===== src/rtl/disp_pkg.sv =====
// Shared display types: character codes, segment constants, decoder.
// Used by display_manager and seg_scan_driver.
package disp_pkg;

  typedef logic [5:0] char_code_t;
  typedef logic [6:0] seg_t;

  localparam char_code_t CH_0     = 6'd0;
  localparam char_code_t CH_1     = 6'd1;
  localparam char_code_t CH_2     = 6'd2;
  localparam char_code_t CH_3     = 6'd3;
  localparam char_code_t CH_4     = 6'd4;
  localparam char_code_t CH_5     = 6'd5;
  localparam char_code_t CH_6     = 6'd6;
  localparam char_code_t CH_7     = 6'd7;
  localparam char_code_t CH_8     = 6'd8;
  localparam char_code_t CH_9     = 6'd9;
  localparam char_code_t CH_A     = 6'd10;
  localparam char_code_t CH_J     = 6'd11;
  localparam char_code_t CH_U     = 6'd12;
  localparam char_code_t CH_P     = 6'd13;
  localparam char_code_t CH_E     = 6'd14;
  localparam char_code_t CH_L     = 6'd15;
  localparam char_code_t CH_T     = 6'd16;
  localparam char_code_t CH_Y     = 6'd17;
  localparam char_code_t CH_B     = 6'd18;
  localparam char_code_t CH_G     = 6'd19;
  localparam char_code_t CH_S     = 6'd20;
  localparam char_code_t CH_R     = 6'd21;
  localparam char_code_t CH_N     = 6'd22;
  localparam char_code_t CH_DASH  = 6'd23;
  localparam char_code_t CH_BLANK = 6'b100000;

  localparam seg_t SEG_OFF = 7'h7F;

  // Active-low {g,f,e,d,c,b,a}
  function automatic seg_t char_to_seg(
    input char_code_t c
  );
    seg_t s;
    if (c[5]) begin
      s = SEG_OFF;
    end else begin
      case (c[4:0])
        5'd0:    s = 7'h40;
        5'd1:    s = 7'h79;
        5'd2:    s = 7'h24;
        5'd3:    s = 7'h30;
        5'd4:    s = 7'h19;
        5'd5:    s = 7'h12;
        5'd6:    s = 7'h02;
        5'd7:    s = 7'h78;
        5'd8:    s = 7'h00;
        5'd9:    s = 7'h10;
        5'd10:   s = 7'h08;
        5'd11:   s = 7'h61;
        5'd12:   s = 7'h41;
        5'd13:   s = 7'h0C;
        5'd14:   s = 7'h06;
        5'd15:   s = 7'h47;
        5'd16:   s = 7'h07;
        5'd17:   s = 7'h11;
        5'd18:   s = 7'h03;
        5'd19:   s = 7'h42;
        5'd20:   s = 7'h12;
        5'd21:   s = 7'h2F;
        5'd22:   s = 7'h2B;
        5'd23:   s = 7'h3F;
        default: s = SEG_OFF;
      endcase
    end
    return s;
  endfunction

endpackage


===== src/rtl/seg_decoder.sv =====
// Combinational character-code to 7-segment decoder.
// Ports: code (6b char code) -> seg (7b active-low {g..a}).
module seg_decoder
  import disp_pkg::*;
(
  input  logic [5:0] code,
  output logic [6:0] seg
);

  assign seg = char_to_seg(code);

endmodule


===== src/rtl/seg_scan_driver.sv =====
// 8-digit common-anode scan driver with per-frame snapshot and blanking.
// Ports: clock, reset(n), d1..d8, blink -> an, seg, frame_start. Opt: SCAN_BLINK_EN.
module seg_scan_driver
  import disp_pkg::*;
#(
  parameter int REFRESH_DIV  = 50000,
  parameter int BLANK_CYCLES = 500,
  parameter int BLINK_FRAMES = 50
) (
  input  logic       clock,
  input  logic       reset,
  input  logic [5:0] d1,
  input  logic [5:0] d2,
  input  logic [5:0] d3,
  input  logic [5:0] d4,
  input  logic [5:0] d5,
  input  logic [5:0] d6,
  input  logic [5:0] d7,
  input  logic [5:0] d8,
  input  logic       blink,
  output logic [7:0] an,
  output logic [6:0] seg,
  output logic       frame_start
);

  localparam int CW = $clog2(REFRESH_DIV);

  logic [CW-1:0] cnt;
  logic [2:0]    idx;
  logic [5:0]    frame_buf [8];
  logic [5:0]    d_in [8];
  logic [6:0]    cur_seg;
  logic          snap;
  logic          in_blank;
  logic          blink_off;

  assign d_in[0] = d1;
  assign d_in[1] = d2;
  assign d_in[2] = d3;
  assign d_in[3] = d4;
  assign d_in[4] = d5;
  assign d_in[5] = d6;
  assign d_in[6] = d7;
  assign d_in[7] = d8;

  assign snap     = (cnt == '0) && (idx == 3'd0);
  assign in_blank = cnt < CW'(BLANK_CYCLES);

  always_ff @(posedge clock or negedge reset) begin
    if (!reset) begin
      cnt <= '0;
      idx <= 3'd0;
    end else if (cnt == CW'(REFRESH_DIV - 1)) begin
      cnt <= '0;
      idx <= idx + 3'd1;
    end else begin
      cnt <= cnt + CW'(1);
    end
  end

  always_ff @(posedge clock or negedge reset) begin
    if (!reset) begin
      for (int k = 0; k < 8; k++) begin
        frame_buf[k] <= CH_BLANK;
      end
    end else if (snap) begin
      for (int k = 0; k < 8; k++) begin
        frame_buf[k] <= d_in[k];
      end
    end
  end

  seg_decoder u_dec (
    .code (frame_buf[idx]),
    .seg  (cur_seg)
  );

`ifdef SCAN_BLINK_EN
  localparam int FW = $clog2(BLINK_FRAMES + 1);

  logic [FW-1:0] fcnt;
  logic          blink_phase;

  always_ff @(posedge clock or negedge reset) begin
    if (!reset) begin
      fcnt        <= '0;
      blink_phase <= 1'b0;
    end else if (!blink) begin
      fcnt        <= '0;
      blink_phase <= 1'b0;
    end else if (frame_start) begin
      if (fcnt == FW'(BLINK_FRAMES - 1)) begin
        fcnt        <= '0;
        blink_phase <= ~blink_phase;
      end else begin
        fcnt <= fcnt + FW'(1);
      end
    end
  end

  assign blink_off = blink & blink_phase;
`else
  logic unused_blink;
  assign unused_blink = blink;
  assign blink_off    = 1'b0;
`endif

  always_ff @(posedge clock or negedge reset) begin
    if (!reset) begin
      an          <= 8'hFF;
      seg         <= SEG_OFF;
      frame_start <= 1'b0;
    end else begin
      frame_start <= snap;
      if (in_blank) begin
        an  <= 8'hFF;
        seg <= SEG_OFF;
      end else begin
        an  <= blink_off ? 8'hFF : ~(8'h80 >> idx);
        seg <= cur_seg;
      end
    end
  end

endmodule


===== config.mk =====
export PLATFORM = ihp-sg13g2
export DESIGN_NAME = seg_scan_driver
export DESIGN_NICKNAME = d
export VERILOG_FILES = /design/src/rtl/disp_pkg.sv /design/src/rtl/seg_decoder.sv /design/src/rtl/seg_scan_driver.sv
export SDC_FILE = /design/constraint.sdc
export NUM_CORES = 1
export LEC_CHECK = 0
export BUFFER_PORTS_ARGS = -buffer_cell sg13g2_buf_2
export CAP_MARGIN = 20
export CORE_UTILIZATION = 34
export DETAILED_ROUTE_END_ITERATION = 7
export PLACE_DENSITY_LB_ADDON = 0.05
export SLEW_MARGIN = 20
export SYNTH_ARGS = -nofsm -noshare
export SYNTH_HDL_FRONTEND = slang
export SYNTH_SLANG_ARGS = --single-unit

===== constraint.sdc =====
create_clock -name clock -period 1.35 [get_ports clock]
set_input_delay 0.135 -clock clock [delete_from_list [all_inputs] [get_ports clock]]
set_output_delay 0.135 -clock clock [all_outputs]
set_load 0.05 [all_outputs]

Yosys cells after proc, flatten, opt, wreduce, memory -nomap -nowiden. Memory sizes are Yosys's and may differ from the RTL's. Index checks and enable logic that the tools add are counted.

Add/sub/neg operators: 2. Order comparisons: 2. Eq/ne operators: 1. Shifts and indexed selects: 1. Multiplexer cells: 7. Bitwise gates (word level): 2. Reduce and logical (&&, ||, !) cells: 3.

Operators by type and width (number): binary-select mux 6 bit (select 3 bit) (1); adder 16 x 1 -> 16 bit, second input constant (1); equality test 16 bit, second input constant (1); zero test 16 bit (1); less-than comparator 16 x 9 -> 1 bit, second input constant (1); two-way mux 16 bit (1); two-way mux 7 bit (2); two-way mux 6 bit (2); two-way mux 8 bit (1); inverter 8 bit (1); right shift 8 x 3 -> 8 bit, first input constant (1); greater-or-equal comparator 4 bit, second input constant (1); inverter 3 -> 4 bit (1); adder 3 x 1 -> 3 bit, second input constant (1); zero test 3 bit (1); logical AND 1 bit (1).

Register bits: 83. ROM bits: 224. Bits of input ports: 51. Output and inout bits: 16. Word-level logic and storage cells: 32. Memories: 1.

Memories: (name not given) (depth 32, width 7, rd ports 1, clocked after Yosys merged registers in 0, write ports 0, line disp_pkg.sv:44) `case (c[4:0])`.

Depth between registers and ports, before layout. An unclocked memory read counts as a cell.

Depth after elaboration: 7. Mapped depth: 9. Gate-level depth less buffers: 7.

By module. A second synthesis with hierarchy kept.

Cells, all modules: 326. Area, all modules: 7190.4 µm².

By module, submodules not included: seg_scan_driver (times used 1, cells each 267, area an instance 6569.9 µm², sequential area each 4066.1 µm²); seg_decoder (times used 1, cells each 59, area an instance 620.5 µm², sequential area each 0.0 µm²).

Worst setup path after synthesis. OpenSTA, ideal clock, no wires.

Path kind: reg-to-reg. Start: register idx[1]. End: register seg[3]. Setup time: 135 ps. Data arrival time: 1095 ps. Data required time: 1215 ps. Setup slack: 120 ps. Stages on the path, launching flop included: 9. Path buffers: 2. Clock period less this slack: 1230 ps. Cells stage by stage: dfrbpq_1 > buf_16 > buf_8 > mux4_1 > a21oi_2 > inv_2 > xnor2_1 > nor2_1 > nor4_2.

Longest elaborated chain between the ends: 7.

Ends and longest elaborated chain: start, declared (line seg_scan_driver.sv:29) `logic [2:0] idx;`; start signal, assigned (line seg_scan_driver.sv:55) `idx <= idx + 3'd1;`; inverter 3 -> 4 bit (not written as such) (*) (line seg_scan_driver.sv:74) `.code (frame_buf[idx]),`; binary-select mux 6 bit (select 3 bit) (*) (line seg_scan_driver.sv:74); two-way mux 6 bit (not written as such) (*) (2 in a row) (line seg_scan_driver.sv:74); memory read (32 x 7 bit); two-way mux 7 bit (*) (line disp_pkg.sv:41) `if (c[5]) begin`; two-way mux 7 bit (*) (line seg_scan_driver.sv:115) `if (in_blank) begin`; end signal, assigned (line seg_scan_driver.sv:120) `seg <= cur_seg;`; end, declared (line seg_scan_driver.sv:22) `output logic [6:0] seg,`.

Mark *: on every way between the ends. The rest lies on a longest branch, timed or not. The select of a mux whose other input is x is not followed. A chain may end at the register's enable or synchronous reset.

Worst setup path after layout.
Start: register cnt[11]. End: register frame_buf[8] (netlist name).

Longest elaborated chain between the ends: 2.

Ends and longest elaborated chain: start, declared (line seg_scan_driver.sv:28) `logic [CW-1:0] cnt;`; start signal, assigned (line seg_scan_driver.sv:57) `cnt <= cnt + CW'(1);`; zero test 16 bit (line seg_scan_driver.sv:46) `assign snap = (cnt == '0) && (idx == 3'd0);`; logical AND 1 bit (line seg_scan_driver.sv:46); end signal, assigned by index (line seg_scan_driver.sv:68) `frame_buf[k] <= d_in[k];`; end, declared (line seg_scan_driver.sv:30) `logic [5:0] frame_buf [8];`.

No other way between the ends.

==> flow_metrics.tcl <==
set metrics [dict create \
    synth_cells 328 \
    grt_setup_unrepaired "true" \
    grt.overflow.total 0 \
    nFillCells 1224 \
    hpwl_um 9680 \
    synth_comb_area_leader "multiplexers" \
    crit_arrival_ns 1.50 \
    drc_errors 0 \
    fin_crit_ns 1.33 \
    ys.warnings.count 1 \
    crit_path_top_delay_cell "and4_2" \
    nets 547 \
    muxShareOfSynthArea_pct 16.9 \
    avgSynthCellArea_um2 21.9 \
    synth_xor_area_share_pct 3.84 \
    port_buffers 65 \
    skew_ns 0.00309 \
    path_max_fanout 7 \
    cp_data_required_time_ns 1.52 \
    wire_per_inst_um 25.1 \
    cp-start-kind "flip-flop" \
    relSlewSlack_pct 90.4 \
    synth-compound-area-share_pct 4.97 \
    insertion_delay_ns 0.29 \
    ys_seq_elements 83 \
    cts.sinks 83 \
    yosysSeqAreaShare_pct 56.5 \
    initial_core_util_pct 34.5 \
    area_delta_synth_final_pct 33.4 \
    boundaryPins 67 \
    routed_wl_um 12800 \
    diodes 0 \
    worst_pin_slew_ns 0.241 \
    htreeDepth 4 \
    netlist_area_um2 7190 \
    ys_top_cells_by_count "83 x dfrbpq_1, 46 x mux2_1, 30 x nor2_1, 20 x a21oi_1, 17 x inv_1" \
    grt_pass1_vias 3099 \
    fin_cells 507 \
    grt_start_max_net_pins 17 \
    max_cap_violations 0 \
    max_freq_ghz 0.754 \
    endpoint_kind "flip-flop" \
    pwr_density_cell_nw_per_um2 649 \
    synth.area.top_cells "dfrbpq_1 57%, mux2_1 12%, mux4_1 5.3%" \
    leakage_nw 776 \
    place_ws_ns -0.0322 \
    cts_buffer_depth 2 \
    drt_pass1_iterations 4 \
    core_um2 20800 \
    fin_ws_ns 0.0244 \
    track_usage_pct 5.45 \
    place.gp.congestion 0.512 \
    ys_types 36 \
    placedCellCount 448 \
    synthesis.nets 379 \
    antenna_found_initial 0 \
    ir_worst_vdd_mv 5.14 \
    grt_pass1_wl_um 20100 \
    clk_pin_slew_ns 0.03 \
    synth_ff_type "dfrbpq_1" \
    hold_path_class "input pin to flip-flop" \
    drive_gt1_share_pct 27.4 \
    antenna_left 0 \
    crit_chain "or4_1 > nor4_2 > and4_2 > buf_8 > buf_1 > mux2_1" \
    hold_violations 0 \
    slowest_delay_ns 0.28 \
    yosys.area_share.simple_pct 12.6 \
    drv_fanout 1 \
    synth_most_common_cell "dfrbpq_1" \
    dieArea_um2 32600 \
    holdWs_ns 0.0322 \
    setup_viol 0 \
    synth_top_area_share_pct 56.5 \
    violations "max-fanout violations" \
    yosys.area.top_type "dfrbpq_1" \
    via_per_inst 5.54 \
    vias 2809 \
    cts_inserted_buffers 17 \
    dieHeight_um 180 \
    status "finished with violations" \
    critPathKind "flip-flop to flip-flop" \
    drv_slew 0 \
    row_count 38 \
    final.period_utilization_pct 98.2 \
    cts-root-buf "buf_8" \
    die_x_um 180 \
    cts_tree "built" \
    first_iter_violations 90 \
    n_tap_cell 0 \
    final_core_util_pct 46.1 \
]
[registers in the layout, summed over array words and instances, names as in the netlist]
| name | cells |
|---|---|
| frame_buf | 48 |
| cnt | 16 |
| an | 8 |
| seg | 7 |
| idx | 3 |
| frame_start | 1 |
[timing repair]
action	CTS	global route
gates resized for setup	5	27
endpoints found under the hold margin	8	0
setup buffers	0	21
hold buffers	8	0
endpoints found under the setup margin	8	44
pin swaps	0	13
[placed cells by master, fill, tap and decap left out, types with 3 or more instances in the layout]
cell           instances
nand2b_1               8
nand3_1                7
buf_1                 64
nor3_1                 6
nor4_2                 3
buf_2                 74
o21ai_1               15
nand2_2                3
nand2_1               14
a21oi_2                5
mux4_1                10
mux2_1                45
nor2b_1                4
dlygate4sd3_1          8
buf_8                 15
buf_16                20
xor2_1                 5
nor3_2                 3
nand4_1                4
xnor2_1               14
dfrbpq_1              78
nor2_1                28
nor2_2                 4
inv_1                 30
dfrbpq_2               5
a21oi_1               17
[area by class of cell]
type	instances	area, µm²	area share, %
Sequential cell	83	4080	42.5
Multi-Input combinational cell	211	2800	29.2
Timing Repair Buffer	165	1790	18.7
Clock buffer	17	749	7.81
Inverter	18	103	1.08
Clock inverter	13	70.8	0.738
[where the power goes]
group / internal [W] / switching, W
combinational: 0.000136 / 0.000104
clock: 0.00180 / 0.000821
sequential: 0.00334 / 0.0000245
[worst paths after layout]
| check | slack, ns | start | cells after the start | endpoint |
|---|---|---|---|---|
| hold reg to reg | 0.30 | cnt[5]$_DFF_PN0_ | 1 | cnt[5]$_DFF_PN0_ |
| setup reg to reg | 0.02 | cnt[11]$_DFF_PN0_ | 6 | frame_buf[8]$_DFFE_PN0P_ |
| hold / removal | 0.03 | d3[3] | 2 | frame_buf[33]$_DFFE_PN0P_ |
| setup / recovery | 0.02 | cnt[11]$_DFF_PN0_ | 6 | frame_buf[8]$_DFFE_PN0P_ |
| min in group asynchronous | 0.10 | reset | 1 | frame_buf[24]$_DFFE_PN0P_ |
| max in group asynchronous | 0.81 | reset | 3 | cnt[3]$_DFF_PN0_ |
[kinds of logic after synthesis]
kind of cell,Yosys count
XOR/XNOR,19
multiplexers,56
AO/OA/AOI/OAI,38
flip-flops,83
AND/OR/NAND/NOR,98
buffers and inverters,34
[through the flow]
stage / total power, W / TNS (ns) / area, µm²
after detailed placement: 0.00361 / -0.0832 / 8240
after CTS: 0.00628 / 0 / 9200
after global placement: 0.00361 / -0.0369 / 8240
after global routing: 0.00642 / -1.94 / 9590
final: 0.00622 / 0 / 9590
after floorplan: 0.00348 / 0 / 7190
[critical path: cells and delay by family (launching register included)]
| family | cells | cell delay, ns |
|---|---|---|
| simple gates | 3 | 0.68 |
| buf+inv | 2 | 0.20 |
| flops | 1 | 0.18 |
| mux | 1 | 0.15 |
[layer usage]
layer / vias up / GRT usage (%) / wire [µm]
Metal1: 1565 / - / -
Metal3: 22 / 9.54 / 6180
Metal2: 1222 / 12.6 / 6460
Metal5: - / 0 / 0
Metal4: 0 / 0 / 106
Power figures use the tool's default switching activity.
